==> config.mk <==
export PLATFORM = asap7
export DESIGN_NAME = pipe_hazard_ctrl
export DESIGN_NICKNAME = d
export VERILOG_FILES = /design/src/rtl/riscv_pipe_pkg.sv /design/src/rtl/pipe_hazard_ctrl_fwd_unit.sv /design/src/rtl/pipe_hazard_ctrl.sv
export SDC_FILE = /design/constraint.sdc
export NUM_CORES = 1
export LEC_CHECK = 0
export BUFFER_PORTS_ARGS = -buffer_cell BUFx4_ASAP7_75t_R
export CORE_AREA = 2.5 2.5 12 11.3
export CORNER = TC
export DETAILED_ROUTE_END_ITERATION = 10
export DIE_AREA = 0 0 14.5 13.8
export PLACE_DENSITY = 0.85
export RECOVER_POWER = 25
export SYNTH_ARGS = -nofsm -noshare
export SYNTH_HDL_FRONTEND = slang
export SYNTH_SLANG_ARGS = --single-unit
==> constraint.sdc <==
# times in ps, capacitances in fF
create_clock -name clk -period 931 [get_ports clk]
set_clock_uncertainty 20 [all_clocks]
set_input_delay 46.55 -clock clk [delete_from_list [all_inputs] [get_ports clk]]
set_output_delay 46.55 -clock clk [all_outputs]
set_load 2 [all_outputs]
==> src/rtl/riscv_pipe_pkg.sv <==
// Shared types and control-word bit positions for the five-stage RV32I pipeline.
package riscv_pipe_pkg;

  typedef enum logic [1:0] {
    FWD_RF  = 2'b00,
    FWD_MEM = 2'b10,
    FWD_WB  = 2'b01
  } fwd_sel_e;

  typedef enum logic {
    ST_RUN      = 1'b0,
    ST_MEM_WAIT = 1'b1
  } memctl_state_e;

  localparam int CRT_WB_REGWRITE = 0;
  localparam int CRT_WB_MEM2REG  = 1;

endpackage

==> src/rtl/pipe_hazard_ctrl_fwd_unit.sv <==
// EX-stage forwarding select for a single source operand; the younger EX/MEM
// producer wins over MEM/WB, and x0 is never forwarded.
module fwd_unit
  import riscv_pipe_pkg::*;
(
  input  logic [4:0] rs,
  input  logic [4:0] exmem_rd,
  input  logic       exmem_reg_write,
  input  logic [4:0] memwb_rd,
  input  logic       memwb_reg_write,
  output fwd_sel_e   sel
);

  always_comb begin
    sel = FWD_RF;
    if (exmem_reg_write && (exmem_rd != 5'd0) && (exmem_rd == rs)) begin
      sel = FWD_MEM;
    end else if (memwb_reg_write && (memwb_rd != 5'd0) && (memwb_rd == rs)) begin
      sel = FWD_WB;
    end
  end

endmodule

==> src/rtl/pipe_hazard_ctrl.sv <==
// Hazard and sequencing controller: forwarding, load-use stall, branch flush,
// and a memory-wait freeze with timeout.
module pipe_hazard_ctrl
  import riscv_pipe_pkg::*;
#(
  parameter int unsigned MEM_TIMEOUT = 255
) (
  input  logic        clk,
  input  logic        rst,
  input  logic [4:0]  id_rs1,
  input  logic [4:0]  id_rs2,
  input  logic        id_use_rs1,
  input  logic        id_use_rs2,
  input  logic [4:0]  idex_rs1,
  input  logic [4:0]  idex_rs2,
  input  logic [4:0]  idex_rd,
  input  logic        idex_mem_read,
  input  logic [4:0]  exmem_rd,
  input  logic [1:0]  exmem_crt_wb,
  input  logic        exmem_mem_req,
  input  logic [4:0]  memwb_rd,
  input  logic [1:0]  memwb_crt_wb,
  input  logic        branch_taken,
  input  logic        dmem_ready,
  output logic [1:0]  fwd_a,
  output logic [1:0]  fwd_b,
  output logic        pc_stall,
  output logic        ifid_stall,
  output logic        idex_bubble,
  output logic        ifid_flush,
  output logic        idex_flush,
  output logic        freeze,
  output logic        mem_err,
  output logic [31:0] stall_cnt
);

  memctl_state_e state_q, state_d;
  logic [15:0]   tmo_cnt_q, tmo_cnt_d;
  logic          mem_err_q;
  logic [31:0]   stall_cnt_q;
  logic          wait_freeze;
  logic          err_set;
  logic          tmo_hit;
  logic          load_use;
  fwd_sel_e      sel_a, sel_b;
  logic          unused_mem2reg;

  assign unused_mem2reg = exmem_crt_wb[CRT_WB_MEM2REG] ^ memwb_crt_wb[CRT_WB_MEM2REG];

  fwd_unit u_fwd_a (
    .rs              (idex_rs1),
    .exmem_rd        (exmem_rd),
    .exmem_reg_write (exmem_crt_wb[CRT_WB_REGWRITE]),
    .memwb_rd        (memwb_rd),
    .memwb_reg_write (memwb_crt_wb[CRT_WB_REGWRITE]),
    .sel             (sel_a)
  );

  fwd_unit u_fwd_b (
    .rs              (idex_rs2),
    .exmem_rd        (exmem_rd),
    .exmem_reg_write (exmem_crt_wb[CRT_WB_REGWRITE]),
    .memwb_rd        (memwb_rd),
    .memwb_reg_write (memwb_crt_wb[CRT_WB_REGWRITE]),
    .sel             (sel_b)
  );

  // The wait cycle in which the counter would reach MEM_TIMEOUT is the abort cycle.
  assign tmo_hit = ({1'b0, tmo_cnt_q} + 17'd1) >= 17'(MEM_TIMEOUT);

  always_comb begin
    state_d     = state_q;
    tmo_cnt_d   = tmo_cnt_q;
    wait_freeze = 1'b0;
    err_set     = 1'b0;
    case (state_q)
      ST_RUN: begin
        if (exmem_mem_req && !dmem_ready) begin
          wait_freeze = 1'b1;
          state_d     = ST_MEM_WAIT;
          tmo_cnt_d   = '0;
        end
      end
      ST_MEM_WAIT: begin
        if (dmem_ready) begin
          state_d = ST_RUN;
        end else if (tmo_hit) begin
          err_set = 1'b1;
          state_d = ST_RUN;
        end else begin
          wait_freeze = 1'b1;
          tmo_cnt_d   = tmo_cnt_q + 16'd1;
        end
      end
      default: state_d = ST_RUN;
    endcase
  end

  assign load_use = idex_mem_read && (idex_rd != 5'd0) &&
                    ((id_use_rs1 && (id_rs1 == idex_rd)) ||
                     (id_use_rs2 && (id_rs2 == idex_rd)));

  always_comb begin
    freeze      = 1'b0;
    pc_stall    = 1'b0;
    ifid_stall  = 1'b0;
    idex_bubble = 1'b0;
    ifid_flush  = 1'b0;
    idex_flush  = 1'b0;
    if (!rst) begin
      if (wait_freeze) begin
        freeze     = 1'b1;
        pc_stall   = 1'b1;
        ifid_stall = 1'b1;
      end else if (branch_taken) begin
        ifid_flush = 1'b1;
        idex_flush = 1'b1;
      end else if (load_use) begin
        pc_stall    = 1'b1;
        ifid_stall  = 1'b1;
        idex_bubble = 1'b1;
      end
    end
  end

  assign fwd_a     = rst ? 2'b00 : sel_a;
  assign fwd_b     = rst ? 2'b00 : sel_b;
  assign mem_err   = mem_err_q && !rst;
  assign stall_cnt = rst ? 32'd0 : stall_cnt_q;

  always_ff @(posedge clk) begin
    if (rst) begin
      state_q     <= ST_RUN;
      tmo_cnt_q   <= '0;
      mem_err_q   <= 1'b0;
      stall_cnt_q <= '0;
    end else begin
      state_q   <= state_d;
      tmo_cnt_q <= tmo_cnt_d;
      if (err_set) begin
        mem_err_q <= 1'b1;
      end
      if (pc_stall && (stall_cnt_q != 32'hFFFF_FFFF)) begin
        stall_cnt_q <= stall_cnt_q + 32'd1;
      end
    end
  end

endmodule

==> asap7_excerpts/config.mk <==
# Some lines of asap7/config.mk
# A value set with ?= is a default, which the design's own settings replace.
export DONT_USE_CELLS          = *x1p*_ASAP7* *xp*_ASAP7*
export DONT_USE_CELLS          += SDF* ICG*
export IO_PLACER_H             ?= M4
export IO_PLACER_V             ?= M5
export PLACE_DENSITY ?= 0.60
export MIN_ROUTING_LAYER       ?= M2
export MIN_CLK_ROUTING_LAYER   ?= M4
export MAX_ROUTING_LAYER       ?= M7
==> asap7_excerpts/tech.lef <==
# Some lines of asap7/lef/asap7_tech_1x_201209.lef
LAYER M1
  TYPE ROUTING ;
  DIRECTION VERTICAL ;
  PITCH 0.036 ;
  WIDTH 0.018 ;
END M1
LAYER M2
  TYPE ROUTING ;
  DIRECTION HORIZONTAL ;
  WIDTH 0.018 ;
  PITCH 0.045 0.036 ;
END M2
LAYER M3
  TYPE ROUTING ;
  DIRECTION VERTICAL ;
  PITCH 0.036 ;
  WIDTH 0.018 ;
END M3
LAYER M4
  TYPE ROUTING ;
  DIRECTION HORIZONTAL ;
  PITCH 0.048 ;
  WIDTH 0.024 ;
END M4
LAYER M5
  TYPE ROUTING ;
  DIRECTION VERTICAL ;
  PITCH 0.048 ;
  WIDTH 0.024 ;
END M5
LAYER M6
  TYPE ROUTING ;
  DIRECTION HORIZONTAL ;
  PITCH 0.064 ;
  WIDTH 0.032 ;
END M6
LAYER M7
  TYPE ROUTING ;
  DIRECTION VERTICAL ;
  PITCH 0.064 ;
  WIDTH 0.032 ;
  TYPE ROUTING ;
  DIRECTION VERTICAL ;
END M7
# Some lines of asap7/lef/asap7sc7p5t_28_R_1x_220121a.lef
SITE asap7sc7p5t
  CLASS CORE ;
  SIZE 0.054 BY 0.270 ;
END asap7sc7p5t
==> asap7_excerpts/setRC.tcl <==
# Some lines of asap7/setRC.tcl
# kohm/um and fF/um, for estimates until the routed wires are extracted.
set_layer_rc -layer M2 -resistance 4.62311E-02 -capacitance 1.84542E-01
set_layer_rc -layer M3 -resistance 3.63251E-02 -capacitance 1.53955E-01
set_layer_rc -layer M4 -resistance 2.03083E-02 -capacitance 1.89434E-01
set_layer_rc -layer M5 -resistance 1.93005E-02 -capacitance 1.71593E-01
set_layer_rc -layer M6 -resistance 1.18619E-02 -capacitance 1.76146E-01
set_layer_rc -layer M7 -resistance 1.25311E-02 -capacitance 1.47030E-01
set_wire_rc -signal -resistance 3.23151E-02 -capacitance 1.73323E-01
set_wire_rc -clock -resistance 5.13971E-02 -capacitance 1.44549E-01
==> asap7_excerpts/cells.lib <==
/* Excerpt of the cell library that the flow read, with its values unchanged. It holds, for a
   selection of cell families, the type with the most total area after synthesis of run 1. Some
   cells of the worst setup path after synthesis of run 1 are included. Some of that path's arcs
   have their delay table, with only the index points near the path's slews and loads. The other
   tables are samples, cut to their first index points. Units and nominal conditions, the same in
   each file, are given once. Everything else is left out. */
/* asap7/lib/NLDM/asap7sc7p5t_AO_RVT_TT_nldm_211120.lib.gz */
library (asap7sc7p5t_AO_RVT_TT_nldm_211120) {
  delay_model : table_lookup;
  capacitive_load_unit (1,ff);
  leakage_power_unit : "1pW";
  time_unit : "1ps";
  voltage_unit : "1V";
  input_threshold_pct_fall : 50;
  input_threshold_pct_rise : 50;
  nom_temperature : 25;
  nom_voltage : 0.7;
  output_threshold_pct_fall : 50;
  output_threshold_pct_rise : 50;
  slew_lower_threshold_pct_fall : 10;
  slew_lower_threshold_pct_rise : 10;
  slew_upper_threshold_pct_fall : 90;
  slew_upper_threshold_pct_rise : 90;
  operating_conditions (PVT_0P7V_25C) {
    process : 1;
    temperature : 25;
    voltage : 0.7;
  }
  cell (AO21x1_ASAP7_75t_R) {
    area : 0.08748;
    leakage_power () {
      value : 121.333;
    }
    pin (Y) {
      direction : output;
      function : "(A1 * A2) + (B)";
    }
    pin (A1) {
      direction : input;
      capacitance : 0.556025;
      rise_capacitance : 0.556025;
      fall_capacitance : 0.547479;
    }
    pin (A2) {
      direction : input;
      capacitance : 0.57002;
      rise_capacitance : 0.57002;
      fall_capacitance : 0.56961;
    }
    pin (B) {
      direction : input;
      capacitance : 0.570737;
      rise_capacitance : 0.56451;
      fall_capacitance : 0.570737;
    }
  }
}
/* asap7/lib/NLDM/asap7sc7p5t_INVBUF_RVT_TT_nldm_220122.lib.gz */
library (asap7sc7p5t_INVBUF_RVT_TT_nldm_211120) {
  lu_table_template (delay_template_7x7_x1) {
    variable_1 : input_net_transition;
    variable_2 : total_output_net_capacitance;
  }
  cell (BUFx2_ASAP7_75t_R) {
    area : 0.0729;
    pin (Y) {
      direction : output;
      function : "A";
      timing () {
        related_pin : "A";
        timing_sense : positive_unate;
        timing_type : combinational;
        cell_fall (delay_template_7x7_x1) {
          index_1 ("5, 10, 20, 40, 80");
          index_2 ("1.44, 2.88, 5.76");
          values ( \
            "18.469, 21.5177, 26.7805", \
            "20.1543, 23.2247, 28.4881", \
            "23.8343, 26.8191, 32.0155", \
            "30.2713, 33.4216, 38.7057", \
            "39.1506, 42.5447, 48.1008" \
          );
        }
      }
    }
    pin (A) {
      direction : input;
      capacitance : 0.534279;
      rise_capacitance : 0.534279;
      fall_capacitance : 0.53423;
    }
  }
}
/* asap7/lib/NLDM/asap7sc7p5t_OA_RVT_TT_nldm_211120.lib.gz */
library (asap7sc7p5t_OA_RVT_TT_nldm_211120) {
  lu_table_template (delay_template_7x7_x1) {
    variable_1 : input_net_transition;
    variable_2 : total_output_net_capacitance;
  }
  cell (OA21x2_ASAP7_75t_R) {
    area : 0.10206;
    pin (Y) {
      direction : output;
      function : "(A1 * B) + (A2 * B)";
      timing () {
        related_pin : "A2";
        timing_sense : positive_unate;
        timing_type : combinational;
        cell_fall (delay_template_7x7_x1) {
          index_1 ("5, 10, 20, 40");
          index_2 ("1.44, 2.88");
          values ( \
            "23.7496, 27.2029", \
            "25.1128, 28.5773", \
            "28.2634, 31.7266", \
            "34.282, 37.7652" \
          );
        }
      }
    }
    pin (A1) {
      direction : input;
      capacitance : 0.554684;
      rise_capacitance : 0.547145;
      fall_capacitance : 0.554684;
    }
    pin (A2) {
      direction : input;
      capacitance : 0.584891;
      rise_capacitance : 0.583924;
      fall_capacitance : 0.584891;
    }
    pin (B) {
      direction : input;
      capacitance : 0.572654;
      rise_capacitance : 0.572654;
      fall_capacitance : 0.565111;
    }
  }
}
/* asap7/lib/NLDM/asap7sc7p5t_SEQ_RVT_TT_nldm_220123.lib */
library (asap7sc7p5t_SEQ_RVT_TT_nldm_220123) {
  lu_table_template (delay_template_7x7) {
    variable_1 : input_net_transition;
    variable_2 : total_output_net_capacitance;
  }
  power_lut_template (passive_power_template_7x1) {
    variable_1 : input_transition_time;
  }
  cell (DFFHQNx1_ASAP7_75t_R) {
    area : 0.2916;
    leakage_power () {
      value : 229.737;
    }
    pin (QN) {
      direction : output;
      function : "IQN";
      timing () {
        related_pin : "CLK";
        timing_sense : non_unate;
        timing_type : rising_edge;
        cell_fall (delay_template_7x7) {
          index_1 ("5, 10, 20");
          index_2 ("2.88, 5.76");
          values ( \
            "58.9449, 71.3712", \
            "60.6831, 73.1098", \
            "63.9543, 76.3841" \
          );
        }
      }
    }
    pin (CLK) {
      direction : input;
      capacitance : 0.474736;
      rise_capacitance : 0.474467;
      fall_capacitance : 0.474736;
      internal_power () {
        when : "(!D * !QN)";
        fall_power (passive_power_template_7x1) {
          index_1 ("5, 10");
          values ( \
            "0.573837, 0.570405" \
          );
        }
      }
    }
    pin (D) {
      direction : input;
      capacitance : 0.558822;
      rise_capacitance : 0.558822;
      fall_capacitance : 0.555706;
    }
    ff (IQN,IQNN) {
      clocked_on : "CLK";
      next_state : "!D";
    }
  }
}
/* asap7/lib/NLDM/asap7sc7p5t_SIMPLE_RVT_TT_nldm_211120.lib.gz */
library (asap7sc7p5t_SIMPLE_RVT_TT_nldm_211120) {
  lu_table_template (delay_template_7x7_x1) {
    variable_1 : input_net_transition;
    variable_2 : total_output_net_capacitance;
  }
  power_lut_template (power_template_7x7_x1) {
    variable_1 : input_transition_time;
    variable_2 : total_output_net_capacitance;
  }
  cell (AND3x1_ASAP7_75t_R) {
    area : 0.08748;
    pin (Y) {
      direction : output;
      function : "(A * B * C)";
      timing () {
        related_pin : "C";
        timing_sense : positive_unate;
        timing_type : combinational;
        cell_fall (delay_template_7x7_x1) {
          index_1 ("10, 20, 40");
          index_2 ("1.44, 2.88, 5.76");
          values ( \
            "19.7513, 24.6789, 34.1354", \
            "23.1757, 28.1149, 37.596", \
            "28.7748, 33.8401, 43.3522" \
          );
        }
      }
    }
    pin (A) {
      direction : input;
      capacitance : 0.589755;
      rise_capacitance : 0.589102;
      fall_capacitance : 0.589755;
    }
    pin (B) {
      direction : input;
      capacitance : 0.553015;
      rise_capacitance : 0.553015;
      fall_capacitance : 0.541101;
    }
    pin (C) {
      direction : input;
      capacitance : 0.55229;
      rise_capacitance : 0.55229;
      fall_capacitance : 0.539277;
    }
  }
  cell (NOR2x1_ASAP7_75t_R) {
    area : 0.08748;
    leakage_power () {
      value : 82.0628;
    }
    pin (Y) {
      direction : output;
      function : "(!A * !B)";
      internal_power () {
        related_pin : "B";
        rise_power (power_template_7x7_x1) {
          index_1 ("5, 10");
          index_2 ("0.72, 1.44, 2.88");
          values ( \
            "0.228081, 0.232551, 0.235763", \
            "0.22085, 0.227728, 0.229636" \
          );
        }
      }
    }
    pin (A) {
      direction : input;
      capacitance : 1.00136;
      rise_capacitance : 0.963743;
      fall_capacitance : 1.00136;
    }
    pin (B) {
      direction : input;
      capacitance : 1.01718;
      rise_capacitance : 1.01718;
      fall_capacitance : 1.01471;
    }
  }
  cell (OR4x2_ASAP7_75t_R) {
    area : 0.11664;
    pin (Y) {
      direction : output;
      function : "(A) + (B) + (C) + (D)";
      timing () {
        related_pin : "C";
        timing_sense : positive_unate;
        timing_type : combinational;
        cell_fall (delay_template_7x7_x1) {
          index_1 ("20, 40");
          index_2 ("1.44, 2.88, 5.76");
          values ( \
            "47.8469, 52.5477, 59.9689", \
            "51.6938, 56.399, 63.8025" \
          );
        }
      }
    }
    pin (A) {
      direction : input;
      capacitance : 0.594252;
      rise_capacitance : 0.594252;
      fall_capacitance : 0.593237;
    }
    pin (B) {
      direction : input;
      capacitance : 0.551577;
      rise_capacitance : 0.539858;
      fall_capacitance : 0.551577;
    }
    pin (C) {
      direction : input;
      capacitance : 0.548324;
      rise_capacitance : 0.536945;
      fall_capacitance : 0.548324;
    }
    pin (D) {
      direction : input;
      capacitance : 0.565738;
      rise_capacitance : 0.553435;
      fall_capacitance : 0.565738;
    }
  }
  cell (XNOR2x2_ASAP7_75t_R) {
    area : 0.16038;
    leakage_power () {
      value : 236.537;
    }
    pin (Y) {
      direction : output;
      function : "(A * B) + (!A * !B)";
    }
    pin (A) {
      direction : input;
      capacitance : 0.972655;
      rise_capacitance : 0.968393;
      fall_capacitance : 0.972655;
    }
    pin (B) {
      direction : input;
      capacitance : 0.940348;
      rise_capacitance : 0.940348;
      fall_capacitance : 0.83577;
    }
  }
}
The excerpt's cells in the synthesized netlist of run 1
- instances and area (library cell ; count ; area (um2)):
    DFFHQNx1 ; 50 ; 14.580
    NOR2x1 ; 59 ; 5.161
    XNOR2x2 ; 21 ; 3.368
    AO21x1 ; 22 ; 1.925
    OA21x2 ; 14 ; 1.429
    AND3x1 ; 16 ; 1.400
    BUFx2 ; 14 ; 1.021
    OR4x2 ; 1 ; 0.117
    other types (23) ; 173 ; 17.467
    total ; 370 ; 46.466

Slew, load and delay along the worst setup path after synthesis of run 1
No wires, ideal clock.
- kind: register to output
- launch clock arrival: 0.0 ps
- arcs (library cell ; arc ; transitions ; input slew (ps) ; fanout ; output load (fF) ; cell delay (ps)):
    DFFHQNx1 ; CLK -> QN ; rise -> fall ; 0.0 ; 6 ; 3.95 ; 61.8
    OR4x1 ; B -> Y ; fall -> fall ; 41.7 ; 5 ; 3.21 ; 54.5
    OR4x2 ; C -> Y ; fall -> fall ; 31.0 ; 6 ; 4.06 ; 57.7
    OR3x1 ; B -> Y ; fall -> fall ; 26.7 ; 2 ; 0.85 ; 33.1
    AO221x1 ; A2 -> Y ; fall -> fall ; 13.2 ; 3 ; 1.66 ; 35.9
    OA21x2 ; A2 -> Y ; fall -> fall ; 18.8 ; 1 ; 0.53 ; 25.7
    BUFx2 ; A -> Y ; fall -> fall ; 8.4 ; 7 ; 5.66 ; 27.7
    OR2x2 ; B -> Y ; fall -> fall ; 23.3 ; 4 ; 2.54 ; 30.9
    AND3x1 ; C -> Y ; fall -> fall ; 15.0 ; 2 ; 2.53 ; 25.2
    BUFx2 ; A -> Y ; fall -> fall ; 20.0 ; 1 ; 2.00 ; 25.0
- data arrival time: 377.6 ps
- data required time: 864.5 ps
- path slack: 486.8 ps

==> results of run 1 <==
==> state kept, by name (all words and copies together) (netlist names) <==
register and count:
mem_err_q 1, stall_cnt_q 32, state_q 1, tmo_cnt_q 16
==> path summary, 6_finish.rpt <==
path                   from         endpoint  slack (ps)  depth (start not counted)
max reg2reg  stall_cnt_q[0]  stall_cnt_q[16]         411                          8
max            tmo_cnt_q[3]       ifid_flush         407                          8
min reg2reg   tmo_cnt_q[13]    tmo_cnt_q[13]          37                          1
min              dmem_ready     tmo_cnt_q[3]           8                          3
==> report_power, final <==
group          switching (W)  total [W]  internal [W]
logic             0.00000954  0.0000214     0.0000119
registers        0.000000602  0.0000639     0.0000633
clock network      0.0000203  0.0000428     0.0000225
total              0.0000304   0.000128     0.0000977
==> worst reg2reg max path: cells and delay by family, from the launching register on <==
family | cells | stage delay (ps)
DFF | 1 | 81
and+or+nand+nor | 6 | 346
AOI/OAI and AO/OA | 2 | 63
==> final cells by class <==
cell class | count | area (um^2)
Clock buffer | 8 | 1.12
Inverter | 31 | 1.36
Fill cell | 418 | 22.2
Tap cell | 62 | 1.81
Multi-Input combinational cell | 271 | 29.0
Sequential cell | 50 | 14.6
Timing Repair Buffer | 88 | 8.94
==> cell usage in the layout (no fill, tap or decap), types with 12 or more instances in the layout <==
master / n
AND3x1: 16
AO21x1: 22
BUFx4: 86
DFFHQNx1: 50
INVx1: 31
NAND2x1: 13
NOR2x1: 59
OA21x2: 14
OR3x1: 22
OR4x1: 18
XNOR2x2: 21
XOR2x2: 12
==> cell families after synthesis <==
| kind of cell | count (synthesis) |
|---|---|
| xor+xnor | 33 |
| flops | 50 |
| compound gates | 73 |
| buf+inv | 49 |
| simple gates | 165 |
==> routing by layer <==
layer	global-route usage (%)	routed length [um]	vias to the layer above
M1	-	-	1447
M2	11.6	347	1836
M3	11.8	468	220
M4	4.54	160	62
M5	2.34	64	4
M6	0	0	4
M7	0	0	-
==> per-stage QoR <==
stage | setup slack [ps] | std cells | util (%)
final | 407 | 510 | 71.9
after global routing | 397 | 510 | 71.9
after CTS | 410 | 510 | 71.9
after detailed placement | 419 | 502 | 70.5
after global placement | 420 | 502 | 70.5
after floorplan | 487 | 370 | -
==> parameters.txt, run 1 <==
Parameter                              Value

Critical path
  Crit-path cells ... OR4x1 > OR4x2 > OR3x1 > AO221x1 > OA21x2 > OR2x2 > AND3x1 > BUFx4
  Maximum fanout encountered on the critical timing path ... 7
  Crit-path leading delay family ... simple AND/OR/NAND/NOR gates
  Worst endpoint data arrival time ... ~460 ps
  Critical path startpoint category ... flop
  Count of buffer and inverter cells on the critical path ... 1
  Cell type of the slowest stage on the worst timing path ... DFFHQNx1
  Required time of the critical path ... 864 ps
  Stage delay of the slowest cell on the critical path ... approximately 80 ps
  Kind of capture point of the worst setup path ... output pin
  Crit path kind ... flop to output pin

STA
  Worst slack on hold paths ... between 8 and 9 ps
  Final critical-path share of the clock period ... between 50% and 60%
  Unrepaired setup endpoints after global routing ... false
  Slew at the pin closest to its max-slew limit ... between 200 and 300 ps
  Final Max Slew Viols ... 0
  Count of endpoints failing hold in the final timing report ... 0
  Total negative setup slack ... 0 ps
  F_max ... around 1900 MHz
  # setup viols final ... 0
  Relative slew slack ... ~14%
  Post-layout minimum cycle time ... 524 ps

Clocking
  Cts bufs inserted ... 5
  CTS HTree Levels ... 2
  Master cell of the clock root buffer ... BUFx2
  Clock latency on the worst-skew pair ... around 60 ps
  TritonCTS clock tree ... built
  Cts-stage hold buffer count ... 0
  Count of buffers added by post-CTS timing repair for setup ... 0
  CTS sink count ... 50
  Worst-path clk slew ... 46 ps
  Post-CTS resize count ... 0
  Maximum number of buffers from clock root to sink ... 2

Placement
  HPWL after detailed placement ... around 850 um
  I/O Buffers ... between 80 and 90
  Routability-driven placement congestion ratio ... 0.563
  Placed inst area ... ~56 um^2

Global routing
  Pin count of the biggest net entering global routing ... slightly above 50
  Total global routing track utilization ... between 6 and 7%
  Wire length of the first global-routing pass ... approximately 1700 um
  Total grt overflow ... 0
  Via count of the first global-routing pass ... around 3400

Synth
  Most numerous cell in the Yosys netlist ... NOR2x1
  Count of cell types in the netlist ... 31
  Count of yosys warnings during synthesis ... 1
  Post-Synthesis Cell Area ... 46.5 um^2
  Average cell area after synthesis ... 0.126 um^2
  Post-synthesis sequential area ratio ... roughly a third
  Commonest cells in the synthesized netlist ... 59 x NOR2x1, 50 x DFFHQNx1, 31 x INVx1
  Top area cells in the synthesized netlist ... DFFHQNx1 31%, NOR2x1 11%, XNOR2x2 7.2%
  Fraction of synthesized cell area taken by the top area cell type ... 31.4%
  Gate Count Post-Synth ... 370
  Adder-cell share of the synthesized area ... 0%
  Async SR Flop Fraction ... 0%
  Xor and xnor fraction of the mapped netlist area ... about 11%
  Flip-flop and latch count after synthesis ... 50
  Area fraction in and, or, nand and nor cells after synthesis ... roughly 33%
  Dominant combinational cell family by area after synthesis ... simple AND/OR/NAND/NOR gates
  Most frequently used flop master after synthesis ... DFFHQNx1
  Post-synthesis compound-gate area fraction ... between 15 and 20%
  Post-synth top area cell ... DFFHQNx1
  Synth Net Count ... 417

Layout
  Final instance area ... around 57 um^2
  Net total in the final layout ... between 400 and 500
  Share of final-layout standard cells stronger than drive strength 1 ... between 30% and 40%
  Antenna fix cells ... 0
  Layout area overhead ... 22.3%

Power
  Static Leakage ... around 54 nW
  Overall Power ... 0.000128 W
  Peak supply drop ... ~870 uV
  Power density over the cells ... between 2000 and 2500 nW/um^2

Floorplan
  Count of standard-cell rows ... 31
  Total core area ... ~79 um^2
  IO Pins ... 90
  Initial cell density of the core ... about three fifths
  Die Y-Extent ... 13.8 um
  Width of the chip ... roughly 15 um
  Overall die area ... about 200 um^2

Routing
  Final WL ... approximately 1000 um
  DRC violations left ... 0
  Number of nets still failing antenna checks after routing ... 0
  Number of search-and-repair iterations in the first detailed-routing pass ... 3
  Number of violations reported at the end of detailed-routing iteration 0 ... 65
  WL per Instance ... between 2 and 2.5 um
  DR vias ... 3573
  Number of vias per cell ... 7.01

Hold path
  Class of the worst hold path ... input pin to flop

Flow run
  Number of maximum-capacitance constraint violations ... 0

Outcome
  Run status ... finished, final reports clean
Power figures use the tool's default switching activity.
==> run 2, diff against run 1 <==
- CORE_AREA: 2.5 2.5 12 11.3 -> 2.5 2.5 12.3 11.6
- DIE_AREA: 0 0 14.5 13.8 -> 0 0 14.8 14.1
- PLACE_DENSITY: 0.85 -> 0.8
- clock period: 931 -> 520 ps (I/O delays scaled with it)
==> run 2 against run 1 <==
  * Non-clock buffer count is 9 higher
  * Cell area is 0.72% higher
  * Utilization is 3.7 points lower
  * Combinational power is 83% higher
  * Sequential power is 78% higher
  * Flip-flop and latch count stayed put
  * Worst setup slack worse by 380 ps
  * Hold slack worse by 6.4 ps
  * Critical endpoint unchanged
==> parameters.txt, run 2 (synthesis results as in run 1) <==
Parameter                              Value

Outcome
  Run status ... finished, final reports clean

Placement
  Routability-driven placement congestion ratio ... 0.538
  I/O Buffers ... 87
  HPWL after detailed placement ... 838 um

Clocking
  CTS HTree Levels ... 2
  Worst-path clk slew ... 48 ps
  CTS sink count ... 50
  Maximum number of buffers from clock root to sink ... 2
  TritonCTS clock tree ... built
  Master cell of the clock root buffer ... BUFx2
  Clock latency on the worst-skew pair ... 59 ps
  Cts bufs inserted ... 5
  Count of buffers added by post-CTS timing repair for setup ... 0
  Cts-stage hold buffer count ... 5
  Post-CTS resize count ... 0

Global routing
  Wire length of the first global-routing pass ... ~1700 um
  Total global routing track utilization ... ~6%
  Via count of the first global-routing pass ... around 3500
  Total grt overflow ... 0
  Pin count of the biggest net entering global routing ... 46

Floorplan
  Total core area ... ~84 um^2
  IO Pins ... 90
  Initial cell density of the core ... 55.3%
  Width of the chip ... 14.8 um
  Die Y-Extent ... 14.1 um
  Overall die area ... approximately 210 um^2
  Count of standard-cell rows ... 32

Critical path
  Required time of the critical path ... approximately 470 ps
  Reg-to-reg critical path startpoint ... tmo_cnt_q[3]
  Crit path kind ... flop to output pin
  Maximum fanout encountered on the critical timing path ... 7
  Critical path endpoint ... ifid_flush
  Number of cell instances on the worst register-to-register path ... 8
  Terminus of the critical flop-to-flop path ... stall_cnt_q[11]
  Register-to-Register Setup Slack ... 32 ps
  Critical path startpoint category ... flop
  Kind of capture point of the worst setup path ... output pin
  Critical Path Start ... tmo_cnt_q[3]
  Worst endpoint data arrival time ... approximately 450 ps

STA
  Count of endpoints failing hold in the final timing report ... 0
  Final Max Slew Viols ... 0
  Total negative setup slack ... 0 ps
  Slew at the pin closest to its max-slew limit ... between 200 and 300 ps
  F_max ... between 2000 and 2500 MHz
  # setup viols final ... 0
  Relative slew slack ... 21.7%
  Unrepaired setup endpoints after global routing ... false
  Post-layout minimum cycle time ... 498 ps
  Final critical-path share of the clock period ... a little over nine tenths

Layout
  Net total in the final layout ... between 500 and 600
  Final core utilization ... 68.2%
  Commonest non-fill, non-tap cell in the layout ... BUFx4
  Antenna fix cells ... 0
  Share of final-layout standard cells stronger than drive strength 1 ... 38.7%
  Area taken by multi-input logic gates ... between 20 and 30 um^2
  Commonest cells after routing, fill and taps aside ... 87 x BUFx4, 59 x NOR2x1, 50 x DFFHQNx1
  Register ranked first by flip-flop count ... stall_cnt_q
  Max reg flops ... 32
  Layout filler cell count ... between 400 and 500
  Largest registers ... stall_cnt_q (32), tmo_cnt_q (16)
  Layout area overhead ... 23.2%
  Seq. cell area ... 14.6 um^2

Routing
  DRC violations left ... 0
  Number of search-and-repair iterations in the first detailed-routing pass ... 4
  Number of vias per cell ... 6.84
  DR vias ... between 3000 and 4000
  Sum of M4 wire segment lengths after detailed routing ... 144 um
  Number of nets still failing antenna checks after routing ... 0
  M2 layer wirelength in the final routing ... 364 um
  Routed length on M3 ... 453 um
  WL per Instance ... roughly 2 um
  Number of violations reported at the end of detailed-routing iteration 0 ... 73
  Final WL ... 1030 um

Flow run
  Number of maximum-capacitance constraint violations ... 0

Hold path
  Class of the worst hold path ... input pin to flop

Power
  Peak supply drop ... approximately 1300 uV
  Net load switching power ... between 0.00005 and 0.00006 W
  Clock network power share ... roughly 28%
  Combinational group share of total power ... about 19%
  Power density over the cells ... roughly 3700 nW/um^2
  Sequential share of power ... 53.9%
  Switching power share of the total ... 26.3%
  Internal portion of total power ... 0.000156 W
  Static Leakage ... 54.5 nW
## run 2: cell count changes in the layout (fill, tap and decap cells not counted)
cell | before | now
BUFx24 | 1 | 0
BUFx4 | 86 | 87
BUFx3 | 1 | 4
INVx5 | 0 | 1
BUFx2 | 6 | 12
BUFx4f | 1 | 0
## run 2: per-layer routing
layer | track usage (%) | share of wire (%) | vias to the layer above
M5 | 2.23 | 6.8 | 0
M3 | 11.0 | 44 | 198
M6 | 0 | 0 | 0
M7 | 0 | 0 | -
M1 | - | - | 1465
M2 | 12.0 | 35 | 1847
M4 | 4.09 | 14 | 56
## run 2: metrics by stage
| step | power (W) | hold slack [ps] | setup WS (ps) | instance area, um^2 | std cells |
|---|---|---|---|---|---|
| 2_1_floorplan | 0.000146 | 35.5 | 83.7 | 46.5 | 370 |
| 5_1_grt | 0.000217 | 2.18 | 8.22 | 57.3 | 521 |
| 3_5_place_dp | 0.000159 | 31.5 | 41.6 | 56.2 | 508 |
| 4_1_cts | 0.000213 | 1.69 | 23.1 | 57.3 | 521 |
| 6_report | 0.000212 | 1.72 | 22.2 | 57.3 | 521 |
| 3_3_place_gp | 0.000158 | 31.1 | 46.5 | 56.2 | 508 |
## run 2: worst min-delay path by stage
stage,start,endpoint,slack (ps),cells past startpoint
after global placement,rst,tmo_cnt_q[6],31,2
after global routing,dmem_ready,tmo_cnt_q[3],2,4
after CTS,dmem_ready,tmo_cnt_q[3],2,4
after floorplan,tmo_cnt_q[12],tmo_cnt_q[12],36,1
after detailed placement,rst,tmo_cnt_q[6],31,2
final,dmem_ready,tmo_cnt_q[3],2,4
## run 2: cell type report
type / instances / area share, %
Clock buffer: 7 / 1.12
Clock inverter: 1 / 0.178
Inverter: 31 / 2.37
Multi-Input combinational cell: 271 / 50.7
Sequential cell: 50 / 25.5
Tap cell: 64 / 3.26
Timing Repair Buffer: 97 / 16.9
## run 2: power by group through the flow
| stage | Clock [W] | Sequential (W) | Combinational, W |
|---|---|---|---|
| detailed placement | 0 | 0.000120 | 0.0000388 |
| global route | 0.0000618 | 0.000115 | 0.0000409 |
| global placement | 0 | 0.000120 | 0.0000385 |
| CTS | 0.0000587 | 0.000114 | 0.0000394 |
| finish | 0.0000586 | 0.000114 | 0.0000392 |
| floorplan | 0 | 0.000120 | 0.0000260 |
## run 2: worst max-delay path: stages (launching register included)
cell and delay [ps]:
DFFHQNx1 79, OR4x1 58, OR4x2 60, OR3x1 35
AO221x1 37, OA21x2 39, OR2x2 33, AND3x1 22
BUFx4 29
